The PDK used here is IHP SG13G2 with a modified .lib file: the timing, capacitance and power values were changed, while the .lef, .gds and wire RC files are unchanged. All results below are for the modified .lib, and differ from what the original PDK gives.

### config.mk
export PLATFORM = ihp-sg13g2
export DESIGN_NAME = poly_tone_generator
export DESIGN_NICKNAME = d
export VERILOG_FILES = /design/src/rtl/poly_tone_generator.sv
export SDC_FILE = /design/constraint.sdc
export NUM_CORES = 1
export LEC_CHECK = 0
export BUFFER_PORTS_ARGS = -buffer_cell sg13g2_buf_4
export CAP_MARGIN = 20
export CORE_UTILIZATION = 30
export DETAILED_ROUTE_END_ITERATION = 8
export LIB_FILES = /design/modified/sg13g2_stdcell_typ_1p20V_25C.lib
export PLACE_DENSITY = 0.53
export SYNTH_ARGS = -nofsm -noshare
export SYNTH_HDL_FRONTEND = slang
export SYNTH_SLANG_ARGS = --single-unit
### constraint.sdc
create_clock -name clk_in -period 9.7 [get_ports clk_in]
set_input_delay 1.94 -clock clk_in [delete_from_list [all_inputs] [get_ports clk_in]]
set_output_delay 1.94 -clock clk_in [all_outputs]
set_load 0.01 [all_outputs]
### src/rtl/poly_tone_generator.sv
// Polyphonic tone generator: NUM_VOICES phase accumulators time-share one registered
// sine table, each voice shaped by its own attack/sustain/release envelope.
module poly_tone_generator #(
    parameter int NUM_VOICES   = 4,
    parameter int PHASE_W      = 32,
    parameter int ENV_W        = 8,
    parameter int OUT_W        = 8,
    parameter int ATTACK_STEP  = 4,
    parameter int RELEASE_STEP = 2
) (
    input  logic                          clk_in,
    input  logic                          rst_n_in,
    input  logic                          step_in,
    input  logic [NUM_VOICES-1:0]         gate_in,
    input  logic [NUM_VOICES*PHASE_W-1:0] phase_incr_in,
    output logic [OUT_W-1:0]              sample_out,
    output logic                          sample_valid_out,
    output logic                          busy_out,
    output logic                          overrun_out,
    output logic [NUM_VOICES-1:0]         active_out
);

    localparam int VOICE_W = (NUM_VOICES > 1) ? $clog2(NUM_VOICES) : 1;
    localparam int CNT_W   = $clog2(NUM_VOICES + 4);
    localparam int ACC_W   = OUT_W + $clog2(NUM_VOICES) + 1;
    localparam int PROD_W  = 8 + ENV_W + 1;
    localparam logic [ENV_W-1:0]        ENV_MAX = {ENV_W{1'b1}};
    localparam logic signed [ACC_W-1:0] SAT_MAX = ACC_W'((2 ** (OUT_W - 1)) - 1);
    localparam logic signed [ACC_W-1:0] SAT_MIN = ACC_W'(-(2 ** (OUT_W - 1)));

    typedef enum logic [1:0] {
        SEQ_IDLE  = 2'd0,
        SEQ_RUN   = 2'd1,
        SEQ_DRAIN = 2'd2
    } seq_state_e;

    typedef enum logic [1:0] {
        V_IDLE    = 2'd0,
        V_ATTACK  = 2'd1,
        V_SUSTAIN = 2'd2,
        V_RELEASE = 2'd3
    } voice_state_e;

    // Classic unsigned 0..255 sine table; the signed sample is this with the MSB flipped.
    function automatic logic [7:0] sine_lut(input logic [5:0] idx);
        case (idx)
            6'd0:  sine_lut = 8'd128;  6'd1:  sine_lut = 8'd140;  6'd2:  sine_lut = 8'd152;  6'd3:  sine_lut = 8'd165;
            6'd4:  sine_lut = 8'd176;  6'd5:  sine_lut = 8'd188;  6'd6:  sine_lut = 8'd198;  6'd7:  sine_lut = 8'd208;
            6'd8:  sine_lut = 8'd218;  6'd9:  sine_lut = 8'd226;  6'd10: sine_lut = 8'd234;  6'd11: sine_lut = 8'd240;
            6'd12: sine_lut = 8'd245;  6'd13: sine_lut = 8'd250;  6'd14: sine_lut = 8'd253;  6'd15: sine_lut = 8'd254;
            6'd16: sine_lut = 8'd255;  6'd17: sine_lut = 8'd254;  6'd18: sine_lut = 8'd253;  6'd19: sine_lut = 8'd250;
            6'd20: sine_lut = 8'd245;  6'd21: sine_lut = 8'd240;  6'd22: sine_lut = 8'd234;  6'd23: sine_lut = 8'd226;
            6'd24: sine_lut = 8'd218;  6'd25: sine_lut = 8'd208;  6'd26: sine_lut = 8'd198;  6'd27: sine_lut = 8'd188;
            6'd28: sine_lut = 8'd176;  6'd29: sine_lut = 8'd165;  6'd30: sine_lut = 8'd152;  6'd31: sine_lut = 8'd140;
            6'd32: sine_lut = 8'd128;  6'd33: sine_lut = 8'd115;  6'd34: sine_lut = 8'd103;  6'd35: sine_lut = 8'd90;
            6'd36: sine_lut = 8'd79;   6'd37: sine_lut = 8'd67;   6'd38: sine_lut = 8'd57;   6'd39: sine_lut = 8'd47;
            6'd40: sine_lut = 8'd37;   6'd41: sine_lut = 8'd29;   6'd42: sine_lut = 8'd21;   6'd43: sine_lut = 8'd15;
            6'd44: sine_lut = 8'd10;   6'd45: sine_lut = 8'd5;    6'd46: sine_lut = 8'd2;    6'd47: sine_lut = 8'd1;
            6'd48: sine_lut = 8'd0;    6'd49: sine_lut = 8'd1;    6'd50: sine_lut = 8'd2;    6'd51: sine_lut = 8'd5;
            6'd52: sine_lut = 8'd10;   6'd53: sine_lut = 8'd15;   6'd54: sine_lut = 8'd21;   6'd55: sine_lut = 8'd29;
            6'd56: sine_lut = 8'd37;   6'd57: sine_lut = 8'd47;   6'd58: sine_lut = 8'd57;   6'd59: sine_lut = 8'd67;
            6'd60: sine_lut = 8'd79;   6'd61: sine_lut = 8'd90;   6'd62: sine_lut = 8'd103;  6'd63: sine_lut = 8'd115;
            default: sine_lut = 8'd128;
        endcase
    endfunction

    function automatic logic [OUT_W-1:0] saturate(input logic signed [ACC_W-1:0] v);
        logic signed [ACC_W-1:0] c;
        if (v > SAT_MAX) begin
            c = SAT_MAX;
        end else if (v < SAT_MIN) begin
            c = SAT_MIN;
        end else begin
            c = v;
        end
        return c[OUT_W-1:0];
    endfunction

    seq_state_e                seq_r, seq_n_s;
    logic [CNT_W-1:0]          cnt_r;
    logic                      busy_r, valid_r, overrun_r;
    logic [OUT_W-1:0]          sample_r;
    logic                      accept_s, slot_vld_s, sample_done_s;
    logic [VOICE_W-1:0]        slot_idx_s;

    logic [PHASE_W-1:0]        phase_r [NUM_VOICES];
    logic [ENV_W-1:0]          env_r   [NUM_VOICES];
    voice_state_e              vstate_r[NUM_VOICES];
    logic [NUM_VOICES-1:0]     active_r;

    logic [PHASE_W-1:0]        cur_phase_s, cur_incr_s, nxt_phase_s;
    logic [ENV_W-1:0]          cur_env_s, nxt_env_s;
    logic [ENV_W:0]            env_sum_s;
    voice_state_e              cur_state_s, nxt_state_s;
    logic                      cur_gate_s;

    logic signed [7:0]         lut_r;
    logic [ENV_W-1:0]          env_d_r;
    logic                      lut_vld_r, prod_vld_r;
    logic signed [ENV_W:0]     env_ext_s;
    logic signed [PROD_W-1:0]  prod_full_s;
    logic signed [8:0]         prod_r;
    logic signed [ACC_W-1:0]   acc_r;

    assign accept_s      = (seq_r == SEQ_IDLE) && step_in;
    assign slot_vld_s    = (seq_r == SEQ_RUN);
    assign slot_idx_s    = cnt_r[VOICE_W-1:0];
    assign sample_done_s = (seq_r == SEQ_DRAIN) && (cnt_r == CNT_W'(NUM_VOICES + 2));

    // Sequencer next state: RUN walks the voice slots, DRAIN flushes the pipeline.
    always_comb begin
        seq_n_s = seq_r;
        case (seq_r)
            SEQ_IDLE: begin
                if (step_in) seq_n_s = SEQ_RUN;
                else         seq_n_s = SEQ_IDLE;
            end
            SEQ_RUN: begin
                if (cnt_r == CNT_W'(NUM_VOICES - 1)) seq_n_s = SEQ_DRAIN;
                else                                 seq_n_s = SEQ_RUN;
            end
            SEQ_DRAIN: begin
                if (cnt_r == CNT_W'(NUM_VOICES + 3)) seq_n_s = SEQ_IDLE;
                else                                 seq_n_s = SEQ_DRAIN;
            end
            default: seq_n_s = SEQ_IDLE;
        endcase
    end

    // Sequencer state, slot counter and busy flag.
    always_ff @(posedge clk_in or negedge rst_n_in) begin
        if (!rst_n_in) begin
            seq_r  <= SEQ_IDLE;
            cnt_r  <= '0;
            busy_r <= 1'b0;
        end else begin
            seq_r  <= seq_n_s;
            busy_r <= (seq_n_s != SEQ_IDLE);
            cnt_r  <= (seq_r == SEQ_IDLE || seq_n_s == SEQ_IDLE) ? '0 : cnt_r + CNT_W'(1);
        end
    end

    // Next phase/envelope/state for the voice owning the current slot.
    always_comb begin
        cur_phase_s = phase_r[slot_idx_s];
        cur_env_s   = env_r[slot_idx_s];
        cur_state_s = vstate_r[slot_idx_s];
        cur_gate_s  = gate_in[slot_idx_s];
        cur_incr_s  = phase_incr_in[int'(slot_idx_s) * PHASE_W +: PHASE_W];
        env_sum_s   = {1'b0, cur_env_s} + (ENV_W + 1)'(ATTACK_STEP);
        nxt_env_s   = cur_env_s;
        nxt_state_s = cur_state_s;
        if (cur_state_s != V_IDLE) begin
            nxt_phase_s = cur_phase_s + cur_incr_s;
        end else begin
            nxt_phase_s = cur_phase_s;
        end
        case (cur_state_s)
            V_IDLE: begin
                nxt_env_s   = '0;
                nxt_phase_s = '0;
                if (cur_gate_s) nxt_state_s = V_ATTACK;
                else            nxt_state_s = V_IDLE;
            end
            V_ATTACK: begin
                if (!cur_gate_s) begin
                    nxt_state_s = V_RELEASE;
                end else if (env_sum_s >= {1'b0, ENV_MAX}) begin
                    nxt_env_s   = ENV_MAX;
                    nxt_state_s = V_SUSTAIN;
                end else begin
                    nxt_env_s = env_sum_s[ENV_W-1:0];
                end
            end
            V_SUSTAIN: begin
                nxt_env_s = ENV_MAX;
                if (!cur_gate_s) nxt_state_s = V_RELEASE;
                else             nxt_state_s = V_SUSTAIN;
            end
            V_RELEASE: begin
                // A retrigger resumes attack from the current level without touching phase.
                if (cur_gate_s) begin
                    nxt_state_s = V_ATTACK;
                end else if ({1'b0, cur_env_s} <= (ENV_W + 1)'(RELEASE_STEP)) begin
                    nxt_env_s   = '0;
                    nxt_phase_s = '0;
                    nxt_state_s = V_IDLE;
                end else begin
                    nxt_env_s = cur_env_s - ENV_W'(RELEASE_STEP);
                end
            end
            default: begin
                nxt_env_s   = '0;
                nxt_phase_s = '0;
                nxt_state_s = V_IDLE;
            end
        endcase
    end

    // Per-voice state write-back in the voice's slot.
    always_ff @(posedge clk_in or negedge rst_n_in) begin
        if (!rst_n_in) begin
            for (int v = 0; v < NUM_VOICES; v++) begin
                phase_r[v]  <= '0;
                env_r[v]    <= '0;
                vstate_r[v] <= V_IDLE;
            end
            active_r <= '0;
        end else if (slot_vld_s) begin
            phase_r[slot_idx_s]  <= nxt_phase_s;
            env_r[slot_idx_s]    <= nxt_env_s;
            vstate_r[slot_idx_s] <= nxt_state_s;
            active_r[slot_idx_s] <= (nxt_state_s != V_IDLE);
        end
    end

    assign env_ext_s   = {1'b0, env_d_r};
    assign prod_full_s = PROD_W'(lut_r) * PROD_W'(env_ext_s);

    // Table read, scaling and accumulation pipeline, all from pre-update voice values.
    always_ff @(posedge clk_in or negedge rst_n_in) begin
        if (!rst_n_in) begin
            lut_r      <= '0;
            env_d_r    <= '0;
            lut_vld_r  <= 1'b0;
            prod_r     <= '0;
            prod_vld_r <= 1'b0;
            acc_r      <= '0;
        end else begin
            lut_r      <= sine_lut(cur_phase_s[PHASE_W-1 -: 6]) ^ 8'h80;
            env_d_r    <= cur_env_s;
            lut_vld_r  <= slot_vld_s;
            prod_r     <= 9'(prod_full_s >>> ENV_W);
            prod_vld_r <= lut_vld_r;
            if (accept_s) begin
                acc_r <= '0;
            end else if (prod_vld_r) begin
                acc_r <= acc_r + ACC_W'(prod_r);
            end
        end
    end

    // Output sample, valid strobe and sticky overrun flag.
    always_ff @(posedge clk_in or negedge rst_n_in) begin
        if (!rst_n_in) begin
            sample_r  <= '0;
            valid_r   <= 1'b0;
            overrun_r <= 1'b0;
        end else begin
            valid_r   <= sample_done_s;
            overrun_r <= overrun_r | (step_in & busy_r);
            if (sample_done_s) begin
                sample_r <= saturate(acc_r);
            end
        end
    end

    assign sample_out       = sample_r;
    assign sample_valid_out = valid_r;
    assign busy_out         = busy_r;
    assign overrun_out      = overrun_r;
    assign active_out       = active_r;

endmodule
### ihp-sg13g2_excerpts/config.mk
# From ihp-sg13g2/config.mk (excerpt)
# The design's config.mk overrides what is set with ?=.
export DONT_USE_CELLS += \
sg13g2_lgcp_1 \
sg13g2_sighold \
sg13g2_slgcp_1 \
sg13g2_dfrbp_2
export MIN_ROUTING_LAYER    ?= Metal2
export MAX_ROUTING_LAYER    ?= Metal5
### ihp-sg13g2_excerpts/tech.lef
# From ihp-sg13g2/lef/sg13g2_tech.lef (excerpt)
LAYER Metal1
  TYPE ROUTING ;
  DIRECTION HORIZONTAL ;
  PITCH 0.42 ;
  WIDTH 0.16 ;
END Metal1
LAYER Metal2
  TYPE ROUTING ;
  DIRECTION VERTICAL ;
  PITCH 0.48 ;
  WIDTH 0.20 ;
END Metal2
LAYER Metal3
  TYPE ROUTING ;
  DIRECTION HORIZONTAL ;
  PITCH 0.42 ;
  WIDTH 0.20 ;
END Metal3
LAYER Metal4
  TYPE ROUTING ;
  DIRECTION VERTICAL ;
  PITCH 0.48 ;
  WIDTH 0.20 ;
END Metal4
LAYER Metal5
  TYPE ROUTING ;
  DIRECTION HORIZONTAL ;
  PITCH 0.42 ;
  WIDTH 0.20 ;
END Metal5
# From ihp-sg13g2/lef/sg13g2_stdcell.lef (excerpt)
SITE CoreSite
  CLASS CORE ;
  SIZE 0.48 BY 3.78 ;
END CoreSite
### ihp-sg13g2_excerpts/setRC.tcl
# From ihp-sg13g2/setRC.tcl (excerpt)
# Resistance in kohm and capacitance in pF, per um of wire. Final timing uses extracted values instead.
set_layer_rc -layer Metal2 -resistance 2.53519E-03 -capacitance 1.69121E-04
set_layer_rc -layer Metal3 -resistance 1.54329E-03 -capacitance 1.82832E-04
set_layer_rc -layer Metal4 -resistance 6.31424E-04 -capacitance 1.66454E-04
set_layer_rc -layer Metal5 -resistance 6.84051E-04 -capacitance 8.57431E-05
set_wire_rc -signal -resistance 2.07259E-03 -capacitance 1.73072E-04
set_wire_rc -clock -resistance 2.48603E-03 -capacitance 1.44812E-04
### ihp-sg13g2_excerpts/modified/cells.lib
/* modified .lib: these are not the original PDK's values */
/* An excerpt, not the whole library; the values are the modified ones that the flow read. Cells:
   for some kinds of gate, the type with the most total area after synthesis (run 1). It also covers
   part of the worst setup path after layout (run 1). Some of that path's arcs have their delay
   table, with only the index points near the path's slews and loads. Where several tables fit an
   arc's edges, the slowest sets its delay; tables that set no delay on this path are left out.
   Further tables are examples, with their first few index points only. Everything else is left out.
   */
/* /design/modified/sg13g2_stdcell_typ_1p20V_25C.lib (modified) */
library (sg13g2_stdcell_typ_1p20V_25C) {
  delay_model : table_lookup;
  capacitive_load_unit (1,pf);
  leakage_power_unit : "1pW";
  time_unit : "1ns";
  voltage_unit : "1V";
  nom_voltage : 1.2;
  power_lut_template (POWER_7x7ds1) {
    variable_1 : input_transition_time;
    variable_2 : total_output_net_capacitance;
  }
  lu_table_template (TIMING_DELAY_7x7ds1) {
    variable_1 : input_net_transition;
    variable_2 : total_output_net_capacitance;
  }
  power_lut_template (passive_POWER_7x1ds1) {
    variable_1 : input_transition_time;
  }
  cell (sg13g2_a21o_1) {
    area : 12.7008;
    pin (X) {
      direction : "output";
      function : "((A1*A2)+B1)";
      timing () {
        related_pin : "A1";
        timing_sense : positive_unate;
        timing_type : combinational;
        when : "!B1";
        cell_rise (TIMING_DELAY_7x7ds1) {
          index_1 ("0.3294, 0.6408");
          index_2 ("0.001, 0.0234");
          values ( \
            "0.281839, 0.396931", \
            "0.364821, 0.488" \
          );
        }
      }
    }
    pin (A1) {
      direction : "input";
      capacitance : 0.00222842;
    }
    pin (A2) {
      direction : "input";
      capacitance : 0.00230202;
    }
    pin (B1) {
      direction : "input";
      capacitance : 0.00215794;
    }
  }
  cell (sg13g2_a21oi_1) {
    area : 9.072;
    cell_leakage_power : 65.2519;
    pin (Y) {
      direction : "output";
      function : "!((A1*A2)+B1)";
      timing () {
        related_pin : "A2";
        timing_sense : negative_unate;
        timing_type : combinational;
        cell_fall (TIMING_DELAY_7x7ds1) {
          index_1 ("0.0966, 0.174");
          index_2 ("0.001, 0.0234");
          values ( \
            "0.113865, 0.275665", \
            "0.143586, 0.326439" \
          );
        }
      }
    }
    pin (A1) {
      direction : "input";
      capacitance : 0.00247141;
    }
    pin (A2) {
      direction : "input";
      capacitance : 0.00250058;
    }
    pin (B1) {
      direction : "input";
      capacitance : 0.0023602;
    }
  }
  cell (sg13g2_and2_1) {
    area : 9.072;
    cell_leakage_power : 107.336;
    pin (X) {
      direction : "output";
      function : "(A*B)";
    }
    pin (A) {
      direction : "input";
      capacitance : 0.00233916;
    }
    pin (B) {
      direction : "input";
      capacitance : 0.00233323;
    }
  }
  cell (sg13g2_and3_1) {
    area : 12.7008;
    pin (X) {
      direction : "output";
      function : "(A*B*C)";
      timing () {
        related_pin : "B";
        timing_sense : positive_unate;
        timing_type : combinational;
        cell_fall (TIMING_DELAY_7x7ds1) {
          index_1 ("0.0186, 0.0966, 0.174, 0.3294");
          index_2 ("0.001, 0.0234, 0.039");
          values ( \
            "0.107022, 0.200979, 0.258443", \
            "0.167072, 0.262736, 0.320251", \
            "0.206624, 0.305069, 0.362677", \
            "0.26325, 0.367875, 0.425697" \
          );
        }
      }
    }
    pin (A) {
      direction : "input";
      capacitance : 0.00233286;
    }
    pin (B) {
      direction : "input";
      capacitance : 0.00231326;
    }
    pin (C) {
      direction : "input";
      capacitance : 0.00232068;
    }
  }
  cell (sg13g2_buf_1) {
    area : 7.2576;
    cell_leakage_power : 84.9441;
    pin (X) {
      direction : "output";
      function : "A";
      timing () {
        related_pin : "A";
        timing_sense : positive_unate;
        timing_type : combinational;
        cell_rise (TIMING_DELAY_7x7ds1) {
          index_1 ("0.0186, 0.0966, 0.174, 0.3294, 0.6408, 1.263");
          index_2 ("0.0234, 0.039, 0.0648, 0.108, 0.18");
          values ( \
            "0.169513, 0.23357, 0.339304, 0.515924, 0.81029", \
            "0.219365, 0.283526, 0.389094, 0.565985, 0.860209", \
            "0.251045, 0.315084, 0.42083, 0.597484, 0.892153", \
            "0.297975, 0.361893, 0.467162, 0.643609, 0.937992", \
            "0.366042, 0.429412, 0.534546, 0.710338, 1.00453", \
            "0.463303, 0.526558, 0.630853, 0.806883, 1.09955" \
          );
        }
      }
    }
    pin (A) {
      direction : "input";
      capacitance : 0.00160701;
    }
  }
  cell (sg13g2_dfrbpq_1) {
    area : 48.9888;
    cell_leakage_power : 505.411;
    pin (Q) {
      direction : "output";
      function : "IQ";
      timing () {
        related_pin : "CLK";
        timing_sense : non_unate;
        timing_type : rising_edge;
        cell_rise (TIMING_DELAY_7x7ds1) {
          index_1 ("0.0186, 0.0966, 0.174");
          index_2 ("0.0234, 0.039");
          values ( \
            "0.234849, 0.280764", \
            "0.275284, 0.321322", \
            "0.302365, 0.348391" \
          );
        }
      }
    }
    pin (CLK) {
      direction : "input";
      capacitance : 0.00254811;
      internal_power () {
        rise_power (passive_POWER_7x1ds1) {
          index_1 ("0.0186, 0.0966");
          values ( \
            "0.00563387, 0.00543685" \
          );
        }
      }
    }
    pin (D) {
      direction : "input";
      capacitance : 0.00130605;
    }
    pin (RESET_B) {
      direction : "input";
      capacitance : 0.00467973;
    }
    ff (IQ,IQN) {
      clear : "RESET_B'";
      clocked_on : "CLK";
      next_state : "D";
    }
  }
  cell (sg13g2_inv_1) {
    area : 5.4432;
    cell_leakage_power : 58.593;
    pin (Y) {
      direction : "output";
      function : "!(A)";
      timing () {
        related_pin : "A";
        timing_sense : negative_unate;
        timing_type : combinational;
        cell_rise (TIMING_DELAY_7x7ds1) {
          index_1 ("0.0186, 0.0966, 0.174");
          index_2 ("0.001, 0.0234, 0.039");
          values ( \
            "0.020976, 0.0865948, 0.1307", \
            "0.0406301, 0.129927, 0.175789", \
            "0.0504485, 0.164251, 0.215462" \
          );
        }
      }
    }
    pin (A) {
      direction : "input";
      capacitance : 0.00232263;
    }
  }
  cell (sg13g2_mux4_1) {
    area : 38.1024;
    cell_leakage_power : 455.675;
    pin (X) {
      direction : "output";
      function : "(A0*(!S0*!S1))+(A1*(S0*!S1))+(A2*(!S0*S1))+(A3*(S0*S1))";
      timing () {
        related_pin : "S0";
        timing_sense : positive_unate;
        timing_type : combinational;
        when : "(!A2 * A3 * S1)";
        cell_rise (TIMING_DELAY_7x7ds1) {
          index_1 ("0.174, 0.3294");
          index_2 ("0.001, 0.0234");
          values ( \
            "0.268217, 0.38622", \
            "0.33022, 0.453898" \
          );
        }
      }
      internal_power () {
        related_pin : "S1";
        rise_power (POWER_7x7ds1) {
          index_1 ("0.0186, 0.0966, 0.174");
          index_2 ("0.001, 0.0234");
          values ( \
            "0.00684155, 0.00711682", \
            "0.00711148, 0.00744489", \
            "0.00736167, 0.00761385" \
          );
        }
      }
    }
    pin (A0) {
      direction : "input";
      capacitance : 0.00244851;
    }
    pin (A1) {
      direction : "input";
      capacitance : 0.00242857;
    }
    pin (A2) {
      direction : "input";
      capacitance : 0.00244732;
    }
    pin (A3) {
      direction : "input";
      capacitance : 0.00250167;
    }
    pin (S0) {
      direction : "input";
      capacitance : 0.00725893;
    }
    pin (S1) {
      direction : "input";
      capacitance : 0.00441588;
    }
  }
  cell (sg13g2_nand2_1) {
    area : 7.2576;
    cell_leakage_power : 67.4338;
    pin (Y) {
      direction : "output";
      function : "!(A*B)";
      timing () {
        related_pin : "A";
        timing_sense : negative_unate;
        timing_type : combinational;
        cell_rise (TIMING_DELAY_7x7ds1) {
          index_1 ("0.0186, 0.0966");
          index_2 ("0.001, 0.0234");
          values ( \
            "0.0261257, 0.0998893", \
            "0.0502614, 0.14894" \
          );
        }
      }
    }
    pin (A) {
      direction : "input";
      capacitance : 0.00213559;
    }
    pin (B) {
      direction : "input";
      capacitance : 0.00220381;
    }
  }
  cell (sg13g2_nor2_1) {
    area : 7.2576;
    cell_leakage_power : 100.337;
    pin (Y) {
      direction : "output";
      function : "!(A+B)";
      timing () {
        related_pin : "A";
        timing_sense : negative_unate;
        timing_type : combinational;
        cell_rise (TIMING_DELAY_7x7ds1) {
          index_1 ("0.0186, 0.0966, 0.174");
          index_2 ("0.001, 0.0234");
          values ( \
            "0.0570491, 0.235167", \
            "0.0892304, 0.277494", \
            "0.106716, 0.314427" \
          );
        }
      }
    }
    pin (A) {
      direction : "input";
      capacitance : 0.00273661;
    }
    pin (B) {
      direction : "input";
      capacitance : 0.00262715;
    }
  }
  cell (sg13g2_o21ai_1) {
    area : 9.072;
    cell_leakage_power : 132.972;
    pin (Y) {
      direction : "output";
      function : "!((A1+A2)*B1)";
      timing () {
        related_pin : "A2";
        timing_sense : negative_unate;
        timing_type : combinational;
        cell_rise (TIMING_DELAY_7x7ds1) {
          index_1 ("0.0186, 0.0966, 0.174, 0.3294");
          index_2 ("0.001, 0.0234");
          values ( \
            "0.0771986, 0.2856", \
            "0.116025, 0.332629", \
            "0.143275, 0.378569", \
            "0.18259, 0.463969" \
          );
        }
      }
      internal_power () {
        related_pin : "B1";
        rise_power (POWER_7x7ds1) {
          index_1 ("0.0186, 0.0966");
          index_2 ("0.001, 0.0234");
          values ( \
            "0.000949377, 0.00123727", \
            "0.000863401, 0.00110496" \
          );
        }
      }
    }
    pin (A1) {
      direction : "input";
      capacitance : 0.00320297;
    }
    pin (A2) {
      direction : "input";
      capacitance : 0.00317357;
    }
    pin (B1) {
      direction : "input";
      capacitance : 0.00304915;
    }
  }
  cell (sg13g2_or2_1) {
    area : 9.072;
    cell_leakage_power : 129.831;
    pin (X) {
      direction : "output";
      function : "(A+B)";
      timing () {
        related_pin : "A";
        timing_sense : positive_unate;
        timing_type : combinational;
        cell_rise (TIMING_DELAY_7x7ds1) {
          index_1 ("0.0186, 0.0966, 0.174");
          index_2 ("0.001, 0.0234");
          values ( \
            "0.0884957, 0.192075", \
            "0.146843, 0.251244", \
            "0.18447, 0.290236" \
          );
        }
      }
    }
    pin (A) {
      direction : "input";
      capacitance : 0.00170344;
    }
    pin (B) {
      direction : "input";
      capacitance : 0.00158501;
    }
  }
  cell (sg13g2_xnor2_1) {
    area : 14.5152;
    cell_leakage_power : 186.976;
    pin (Y) {
      direction : "output";
      function : "!(A^B)";
      timing () {
        related_pin : "A";
        timing_sense : non_unate;
        timing_type : combinational;
        cell_rise (TIMING_DELAY_7x7ds1) {
          index_1 ("0.0186, 0.0966");
          index_2 ("0.001, 0.0234, 0.039");
          values ( \
            "0.0592917, 0.203192, 0.301218", \
            "0.0893122, 0.238255, 0.336678" \
          );
        }
      }
    }
    pin (A) {
      direction : "input";
      capacitance : 0.00404769;
    }
    pin (B) {
      direction : "input";
      capacitance : 0.00366358;
    }
  }
}
Results with the modified .lib:
-- Use of the excerpt's cells after synthesis (run 1)
- instances and area (cell type ; number ; area (sq um)):
    dfrbpq_1 ; 225 ; 11022.5
    o21ai_1 ; 310 ; 2812.3
    mux4_1 ; 72 ; 2743.4
    nand2_1 ; 322 ; 2336.9
    xnor2_1 ; 121 ; 1756.3
    buf_1 ; 179 ; 1299.1
    nor2_1 ; 122 ; 885.4
    a21oi_1 ; 88 ; 798.3
    a21o_1 ; 25 ; 317.5
    inv_1 ; 52 ; 283.0
    and2_1 ; 29 ; 263.1
    and3_1 ; 13 ; 165.1
    or2_1 ; 16 ; 145.2
    types not in the excerpt (21) ; 341 ; 4235.5
    all cells ; 1915 ; 29063.7

-- Worst setup path after layout (run 1), arc by arc
With extracted wires. A load is pins plus wire; the timer also models wire resistance, so a delay can differ from the table's value at that load.
- kind: flip-flop to flip-flop
- launch clock arrival: 0.3718 ns
- arc by arc (cell type ; pins ; transitions ; input wire delay (ns) ; slew at the input (ns) ; fanout ; output load (pF) ; arc delay (ns) ; output arrival (ns)):
    dfrbpq_1 ; CLK to Q ; rise to rise ; 0.0000 ; 0.0348 ; 6 ; 0.0339 ; 0.2740 ; 0.6458
    buf_1 ; A to X ; rise to rise ; 0.0001 ; 0.1513 ; 8 ; 0.0823 ; 0.4806 ; 1.1265
    buf_1 ; A to X ; rise to rise ; 0.0053 ; 0.4972 ; 6 ; 0.0686 ; 0.5181 ; 1.6498
    buf_1 ; A to X ; rise to rise ; 0.0005 ; 0.4174 ; 8 ; 0.0818 ; 0.5546 ; 2.2050
    buf_1 ; A to X ; rise to rise ; 0.0018 ; 0.4947 ; 5 ; 0.0517 ; 0.4490 ; 2.6558
    mux4_1 ; S0 to X ; rise to rise ; 0.0009 ; 0.3179 ; 5 ; 0.0182 ; 0.4202 ; 3.0768
    a21oi_1 ; A2 to Y ; rise to fall ; 0.0002 ; 0.1401 ; 1 ; 0.0035 ; 0.1498 ; 3.2268
    o21ai_1 ; A2 to Y ; fall to rise ; 0.0000 ; 0.1042 ; 4 ; 0.0231 ; 0.3339 ; 3.5608
    o21ai_1 ; A1 to Y ; rise to fall ; 0.0006 ; 0.3364 ; 1 ; 0.0036 ; 0.1697 ; 3.7311
    a21oi_1 ; A2 to Y ; fall to rise ; 0.0000 ; 0.1032 ; 1 ; 0.0042 ; 0.1640 ; 3.8952
    o21ai_1 ; A2 to Y ; rise to fall ; 0.0000 ; 0.1181 ; 1 ; 0.0072 ; 0.1276 ; 4.0228
    a221oi_1 ; C1 to Y ; fall to rise ; 0.0001 ; 0.0856 ; 3 ; 0.0203 ; 0.3640 ; 4.3869
    a21o_1 ; A1 to X ; rise to rise ; 0.0006 ; 0.4878 ; 1 ; 0.0039 ; 0.3395 ; 4.7270
    o21ai_1 ; B1 to Y ; rise to fall ; 0.0000 ; 0.0691 ; 2 ; 0.0101 ; 0.1155 ; 4.8425
    o21ai_1 ; A2 to Y ; fall to rise ; 0.0001 ; 0.1728 ; 3 ; 0.0121 ; 0.2594 ; 5.1020
    o21ai_1 ; A1 to Y ; rise to fall ; 0.0001 ; 0.2252 ; 2 ; 0.0070 ; 0.1724 ; 5.2744
    and3_1 ; B to X ; fall to fall ; 0.0000 ; 0.1069 ; 1 ; 0.0039 ; 0.1847 ; 5.4592
    o21ai_1 ; A2 to Y ; fall to rise ; 0.0000 ; 0.0422 ; 4 ; 0.0176 ; 0.2450 ; 5.7043
    o21ai_1 ; A2 to Y ; rise to fall ; 0.0001 ; 0.2690 ; 1 ; 0.0028 ; 0.1267 ; 5.8311
- arrival time: 5.8311 ns
- data required time: 9.9338 ns
- slack: 4.1027 ns

Results with the modified .lib:
==> out/qor.yml, run 1 <==
status: "complete, no violations"
clock_latency_ns: 0.38
synthCells: 1915
yosysUniqueCellTypes: 34
crit_required_ns: 9.93
viasPerCell: 6.44
drive_gt1_share_pct: 9.91
wl_metal3_um: 25600
start_kind: "register"
r2r_slack_ns: 4.10
layout_commonest_cell: "nand2_1"
ys_ff_latch: 225
finalWeightedCongestion: 0.574
tap_cells: 0
critPathMaxStageDelay_ns: 0.55
avgRoutedWirePerCell_um: 27.8
maxCapViolations: 0
dp_slack_ns: 3.79
io_buffer_count: 149
remaining_drc_errors: 0
path_cells: "buf_1, buf_1, buf_1, buf_1, mux4_1, a21oi_1, o21ai_1, o21ai_1, a21oi_1, o21ai_1, a221oi_1, a21o_1, o21ai_1, o21ai_1, o21ai_1, and3_1, o21ai_1, o21ai_1"
nets: 2161
multi_input_area_um2: 15400
max_slew_margin_pct: 74.1
cts_buffers: 38
rr_endpoint: "phase_r[63]$_DFFE_PN0P_"
hold_viol: 0
wirelength_um: 56500
avgSynthCellArea_um2: 15.2
finClkSkew_ns: 0.0121
timing.rr.start: "cnt_r[1]$_DFF_PN0_"
synth.net_count: 2050
path_clk_slew_ns: 0.04
seq_area_frac_synth_pct: 37.9
r2r_cells: 18
cts.sinks: 225
start_util_pct: 30.6
ys.flop_type: "dfrbpq_1"
grt_pass1_vias: 13467
setup_tns_ns: 0
post-cts-setup-buffers: 0
fanout_violations: 0
dp_hpwl_um: 45700
antenna_found_initial: 0
chipWidth_um: 346
drt.antenna.violating_nets: 0
fillers: 6186
setup_viol: 0
min_from: "lut_vld_r$_DFF_PN0_"
die_y_um: 346
first_iter_violations: 476
syn2layout_area_growth_pct: 10.1
tightest_slew_ns: 0.648
crit_fanout: 8
postCtsHoldBufs: 0
min_to: "prod_vld_r$_DFF_PN0_"
num_rows: 81
wl_metal2_um: 30200
fin_crit_sh_pct: 57.7
crit_arrival_ns: 5.83
placed_cell_area_um2: 30100
cts_tree: "built"
die_area_um2: 120000
postLayoutCellArea_um2: 32000
finalMaxSlewViolations: 0
min_period_ns: 5.60
vias: 13066
setup_ws_ns: 4.10
pin_count: 150
core-area_um2: 95100
end_kind: "register"
clk_path_buf_depth: 3
grt_pass1_wl_um: 89200
cts-htree-levels: 3
drt_first_pass_iters: 4
rsz0062_at_grt: "false"
grt-ovfl-total: 0
antenna_cells: 0
hold_depth: 0
grt.total_usage_pct: 6.03
cp_common_cell: "o21ai_1"
layout.cells.most_common_list: "nand2_1, o21ai_1, dfrbpq_1"
netlist_area_um2: 29100
cts-root-buf: "buf_16"
crit_type: "reg -> reg"
fmax_ghz: 0.179
synth_warnings: 1
hp-class: "reg -> reg"
grt_max_degree: 9
cp_slowest_cell: "buf_1"
wl_metal4_um: 656
seq_area_um2: 11000
post_cts_resized: 0
[worst max-delay path, delay by kind of cell (launching register included)]
kind / cells / cell delay, ns
AOI/OAI and AO/OA: 12 / 2.57
buffers and inverters: 4 / 2.00
DFF: 1 / 0.27
muxes: 1 / 0.42
and+or+nand+nor: 1 / 0.18
[state kept, by name, indices dropped and copies added, names as in the netlist]
name,count
acc_r,11
active_out,4
busy_out,1
cnt_r,3
env_d_r,8
env_r,32
lut_r,8
lut_vld_r,1
overrun_out,1
phase_r,128
prod_r,8
prod_vld_r,1
sample_out,8
sample_valid_out,1
seq_r,2
vstate_r,8
[routing by layer]
metal	share of wire, %	track usage, %	vias up
Metal1	-	-	6938
Metal3	45	9.98	143
Metal2	53	14.5	5978
Metal5	0.048	0	-
Metal4	1.2	0.0175	7
[worst max path at each step]
stage	start	to	slack, ns
2_1_floorplan	phase_incr_in[96]	phase_r[113]$_DFFE_PN0P_	4.96
3_3_place_gp	phase_incr_in[1]	phase_r[95]$_DFFE_PN0P_	3.77
3_5_place_dp	phase_incr_in[1]	phase_r[63]$_DFFE_PN0P_	3.79
4_1_cts	cnt_r[1]$_DFF_PN0_	phase_r[63]$_DFFE_PN0P_	4.09
5_1_grt	cnt_r[0]$_DFF_PN0_	phase_r[95]$_DFFE_PN0P_	3.50
6_report	cnt_r[1]$_DFF_PN0_	phase_r[63]$_DFFE_PN0P_	4.10
[synthesized netlist by cell type (all sizes together) (19+ instances only)]
cell type	n	area (um^2)
mux2	19	345
and2	29	263
inv	52	283
nor3	26	258
a22oi	31	336
nand2	322	2340
buf	249	2360
nor2b	24	218
xnor2	121	1760
dfrbpq	225	11000
o21ai	310	2810
a21oi	90	827
a21o	25	318
xor2	46	668
nor2	125	918
nand3	29	263
nand2b	34	308
mux4	72	2740
[cell families (layout without fill, tap and decap cells)]
kind of cell    after synthesis  after routing  synth area share (%)
simple gates                659            659                  18.4
xor+xnor                    167            167                  8.34
mux                          91             91                  10.6
compound gates              472            472                  15.6
flops                       225            225                  37.9
buf+inv                     301            415                  9.10
[final cells by class]
cell class	count	area share [%]
Multi-Input combinational cell	1389	48.1
Sequential cell	225	34.4
Timing Repair Buffer	320	10.6
Clock buffer	42	5.86
Inverter	52	0.885
Clock inverter	1	0.0567
[metrics by stage]
stage | hold slack, ns | util (%) | std cells
floorplan | 0.194 | - | 1915
global placement | 0.197 | 31.7 | 1986
detailed placement | 0.204 | 31.7 | 1986
CTS | 0.215 | 33.7 | 2029
global route | 0.217 | 33.7 | 2029
finish | 0.210 | 33.7 | 2029
Power of run 1 is left out: the tool's default activity adds up to more than one toggle a clock period on the data nets, which glitch-free logic cannot reach.
==> run 2: changes to the inputs <==
clock period = 5.4 ns   (was 9.7 ns; I/O delays follow)
Results with the modified .lib:
==> run 2 against run 1 <==
- critical path depth shrank 2
- via count grew 0.91%
- largest cell class unchanged
- clock skew grew 0.0015 ns
- critical endpoint is now phase_r[95]$_DFFE_PN0P_
==> out/qor.yml, run 2 (synthesis gave the netlist of run 1 again) <==
status: "complete, no violations"
post_cts_resized: 0  # unchanged
grt_pass1_vias: 13640  # +1.3%
syn2layout_area_growth_pct: 10.4
chipWidth_um: 346  # unchanged
path_cells: "buf_2, buf_1, mux4_1, xnor2_1, nor3_1, a221oi_1, o21ai_1, nor4_1, a221oi_1, a21o_1, o21ai_1, o21ai_1, o21ai_1, and3_1, o21ai_1, o21ai_1"
num_rows: 81  # unchanged
path_clk_slew_ns: 0.04  # about the same
hold_depth: 0  # unchanged
hold_viol: 0  # unchanged
min_from: "lut_vld_r$_DFF_PN0_"
timing.rr.start: "cnt_r[1]$_DFF_PN0_"
fmax_ghz: 0.211  # +18%
postCtsHoldBufs: 0  # unchanged
grt_pass1_wl_um: 89800  # +0.78%
crit_required_ns: 5.64  # -4.29 ns
hp-class: "reg -> reg"
finalWeightedCongestion: 0.571  # -0.40%
finClkSkew_ns: 0.0136  # +0.00152 ns
clk_path_buf_depth: 3  # unchanged
crit_type: "reg -> reg"
fillers: 6116  # -1.1%
drt.antenna.violating_nets: 0  # unchanged
setup_viol: 0  # unchanged
critPathMaxStageDelay_ns: 0.56  # about the same
wirelength_um: 57100  # +1.1%
cts-root-buf: "buf_16"
die_y_um: 346  # unchanged
finalMaxSlewViolations: 0  # unchanged
pin_count: 150  # unchanged
cts_buffers: 38  # unchanged
io_buffer_count: 149  # unchanged
end_kind: "register"
dp_hpwl_um: 45400  # -0.63%
setup_tns_ns: 0  # unchanged
rsz0062_at_grt: "false"
crit_fanout: 8  # unchanged
fanout_violations: 0  # unchanged
r2r_slack_ns: 0.66  # -3.44 ns
remaining_drc_errors: 0  # unchanged
antenna_found_initial: 0  # unchanged
crit_arrival_ns: 4.98  # -0.85 ns
crit_family: "compound AO/OA/AOI/OAI gates"
tap_cells: 0  # unchanged
cts.sinks: 225  # unchanged
core-area_um2: 95100  # unchanged
cts-htree-levels: 3  # unchanged
tightest_slew_ns: 0.784  # +0.136 ns
cp_common_cell: "o21ai_1"
largest_reg_flops: 128  # unchanged
cp.buffers_inverters: 2  # -2
grt.total_usage_pct: 6.11  # +0.079 points
die_area_um2: 120000  # unchanged
grt_max_degree: 9  # unchanged
first_iter_violations: 590  # +24%
post-cts-setup-buffers: 0  # unchanged
clock_latency_ns: 0.38  # about the same
vias: 13185  # +0.91%
nets: 2173  # +0.56%
regMostFlops: "phase_r"
r2r_cells: 16  # -2
antenna_cells: 0  # unchanged
drive_gt1_share_pct: 10.1  # +0.24 points
layout.cells.most_common_list: "nand2_1, o21ai_1, dfrbpq_1"
grt-ovfl-total: 0  # unchanged
layout_commonest_cell: "nand2_1"
maxCapViolations: 0  # unchanged
start_util_pct: 30.6  # unchanged
cp_slowest_cell: "mux4_1"
start_kind: "register"
avgRoutedWirePerCell_um: 28.0  # +0.51%
min_to: "prod_vld_r$_DFF_PN0_"
top_regs: "phase_r: 128 flops, env_r: 32 flops, acc_r: 11 flops"
fin_crit_sh_pct: 87.8  # +30 points
rr_endpoint: "phase_r[95]$_DFFE_PN0P_"
cts_tree: "built"
drt_first_pass_iters: 4  # unchanged
min_period_ns: 4.74  # -0.858 ns
viasPerCell: 6.46  # +0.32%
max_slew_margin_pct: 68.7  # -5.4 points
[run 2: final cells by class]
cell class / instances / area (um^2) / area share [%]
inverter: 52 / 283 / 0.882
multi-input combinational: 1389 / 15400 / 48.0
clock buffer: 42 / 1870 / 5.84
sequential: 225 / 11000 / 34.3
clock inverter: 1 / 18.1 / 0.0565
timing repair buffer: 332 / 3500 / 10.9
[run 2: worst max-delay path by stage]
stage | cells past startpoint | startpoint | slack [ns] | endpoint
floorplan | 18 | phase_incr_in[96] | 1.52 | phase_r[113]$_DFFE_PN0P_
global placement | 15 | phase_incr_in[1] | 0.57 | phase_r[95]$_DFFE_PN0P_
detailed placement | 15 | phase_incr_in[1] | 0.52 | phase_r[127]$_DFFE_PN0P_
CTS | 17 | cnt_r[1]$_DFF_PN0_ | 0.62 | phase_r[127]$_DFFE_PN0P_
global route | 16 | cnt_r[1]$_DFF_PN0_ | 0.15 | phase_r[127]$_DFFE_PN0P_
finish | 16 | cnt_r[1]$_DFF_PN0_ | 0.66 | phase_r[95]$_DFFE_PN0P_
[run 2: metrics by stage]
stage	instances	utilization (%)	cell area (um^2)	hold WS (ns)	setup slack (ns)
floorplan	1915	-	29100	0.194	1.52
global placement	1998	31.8	30200	0.196	0.571
detailed placement	1998	31.8	30200	0.196	0.517
CTS	2041	33.8	32100	0.207	0.616
global route	2041	33.8	32100	0.216	0.149
finish	2041	33.8	32100	0.206	0.661
[run 2: routing by layer]
| layer | vias up | wire length, um | track usage (%) |
|---|---|---|---|
| Metal5 | - | 0 | 0 |
| Metal4 | 0 | 934 | 0.0629 |
| Metal3 | 170 | 26000 | 10.2 |
| Metal2 | 6052 | 30100 | 14.5 |
| Metal1 | 6963 | - | - |
Power of run 2 is left out for the same reason.
==> run 3: changes to the inputs <==
CORE_ASPECT_RATIO = 1.5   (was not set)
Results with the modified .lib:
==> run 3 against run 2 <==
- clock skew up 0.0035 ns
- final cell count unchanged
- core utilization down 0.25 points
- fmax down 4.1%
- register-to-register slack worse by 0.20 ns
- setup slack worse by 0.20 ns
- final area about the same
- sequential cell count unchanged
- routed wire length up 4.6%
- count of clock-buffer cells in the layout unchanged
- first-iteration DRC count up 50%
- critical path depth down 2
==> out/qor.yml, run 3 (synthesis gave the netlist of run 1 again) <==
status: "complete, no violations"
pin_count: 150  # unchanged
crit_required_ns: 5.63  # about the same
num_rows: 100  # +23%
fillers: 6234  # +1.9%
end_kind: "register"
crit_arrival_ns: 5.17  # +0.19 ns
grt-ovfl-total: 0  # unchanged
cts_tree: "built"
syn2layout_area_growth_pct: 10.5  # about the same
largest_reg_flops: 128  # unchanged
antenna_found_initial: 0  # unchanged
tightest_slew_ns: 0.758  # -0.0262 ns
layout_commonest_cell: "nand2_1"
holdWs_ns: 0.202  # -0.00456 ns
fanout_violations: 0  # unchanged
critPathMaxStageDelay_ns: 0.71  # +0.15 ns
first_iter_violations: 883  # +50%
remaining_drc_errors: 0  # unchanged
clock_latency_ns: 0.39  # about the same
finalWeightedCongestion: 0.594  # +4.0%
drt.antenna.violating_nets: 0  # unchanged
finClkSkew_ns: 0.0171  # +0.00347 ns
fmax_ghz: 0.202  # -4.1%
layout.cells.most_common_list: "nand2_1, o21ai_1, dfrbpq_1"
cp_slowest_cell: "nand3_1"
grt_pass1_wl_um: 92300  # +2.7%
avgRoutedWirePerCell_um: 29.3  # +4.6%
rsz0062_at_grt: "false"
start_kind: "register"
nets: 2173  # unchanged
min_period_ns: 4.94  # +0.203 ns
drt_first_pass_iters: 6  # +2
regMostFlops: "phase_r"
maxCapViolations: 0  # unchanged
cts.sinks: 225  # unchanged
cp_common_cell: "buf_1"
tap_cells: 0  # unchanged
cts_buffers: 38  # unchanged
post-cts-setup-buffers: 0  # unchanged
crit_family: "buffers and inverters"
drive_gt1_share_pct: 10.2  # +0.098 points
max_slew_margin_pct: 69.8  # +1.0 points
hold_viol: 0  # unchanged
die_y_um: 416  # +20%
wl_metal4_um: 1690  # +81%
crit_fanout: 8  # unchanged
viasPerCell: 6.59  # +2.0%
postCtsHoldBufs: 0  # unchanged
vias: 13444  # +2.0%
wl_metal3_um: 23600  # -9.2%
hp-class: "reg -> reg"
die_area_um2: 120000  # +0.37%
cts-htree-levels: 3  # unchanged
dp_hpwl_um: 48300  # +6.5%
io_buffer_count: 149  # unchanged
post_cts_resized: 0  # unchanged
core-area_um2: 95800  # +0.75%
fin_crit_sh_pct: 91.5  # +3.8 points
setup_tns_ns: 0  # unchanged
chipWidth_um: 289  # -16%
clk_path_buf_depth: 3  # unchanged
path_clk_slew_ns: 0.04  # about the same
wl_metal2_um: 34400  # +14%
start_util_pct: 30.3  # -0.23 points
grt_max_degree: 9  # unchanged
crit_type: "reg -> reg"
grt_pass1_vias: 13226  # -3.0%
finalMaxSlewViolations: 0  # unchanged
grt.total_usage_pct: 6.41  # +0.30 points
setup_viol: 0  # unchanged
top_regs: "phase_r: 128 flops, env_r: 32 flops, acc_r: 11 flops"
antenna_cells: 0  # unchanged
path_cells: "buf_2, buf_1, buf_1, buf_1, mux4_1, nor4_1, nand2_1, a21oi_1, inv_1, o21ai_1, nand3_1, buf_1, o21ai_1, o21ai_1"
cp.buffers_inverters: 6  # +4
cts-root-buf: "buf_16"
wirelength_um: 59700  # +4.6%
run 3: routing by layer:
metal / track usage, % / part of all wire [%]
Metal5: 0 / 0
Metal2: 17.6 / 58
Metal4: 0.0465 / 2.8
Metal3: 8.97 / 40
run 3: worst paths after layout:
check / end / slack (ns) / start / depth (start not counted)
worst max register to register: phase_r[80]$_DFFE_PN0P_ / 0.46 / cnt_r[1]$_DFF_PN0_ / 14
worst min register to register: prod_vld_r$_DFF_PN0_ / 0.20 / lut_vld_r$_DFF_PN0_ / 0
min in group asynchronous: phase_r[42]$_DFFE_PN0P_ / 0.98 / rst_n_in / 1
worst min-delay path: prod_vld_r$_DFF_PN0_ / 0.20 / lut_vld_r$_DFF_PN0_ / 0
worst max-delay path: phase_r[80]$_DFFE_PN0P_ / 0.46 / cnt_r[1]$_DFF_PN0_ / 14
max in group asynchronous: phase_r[24]$_DFFE_PN0P_ / 2.80 / rst_n_in / 6
run 3: final cells by class:
| cell class | instances | area, um^2 | area share [%] |
|---|---|---|---|
| Clock inverter | 1 | 18.1 | 0.0565 |
| Multi-Input combinational cell | 1389 | 15400 | 48.0 |
| Clock buffer | 42 | 1870 | 5.84 |
| Sequential cell | 225 | 11000 | 34.3 |
| Timing Repair Buffer | 332 | 3510 | 10.9 |
| Inverter | 52 | 283 | 0.882 |
run 3: stage by stage:
stage                     std cells  utilization [%]  instance area [um^2]  setup WS, ns
after detailed placement       1998             31.5                 30200         0.421
final                          2041             33.5                 32100         0.458
after CTS                      2041             33.5                 32100         0.393
after floorplan                1915                -                 29100          1.52
after global routing           2041             33.5                 32100        0.0860
after global placement         1998             31.5                 30200         0.446
Power of run 3 is left out for the same reason.
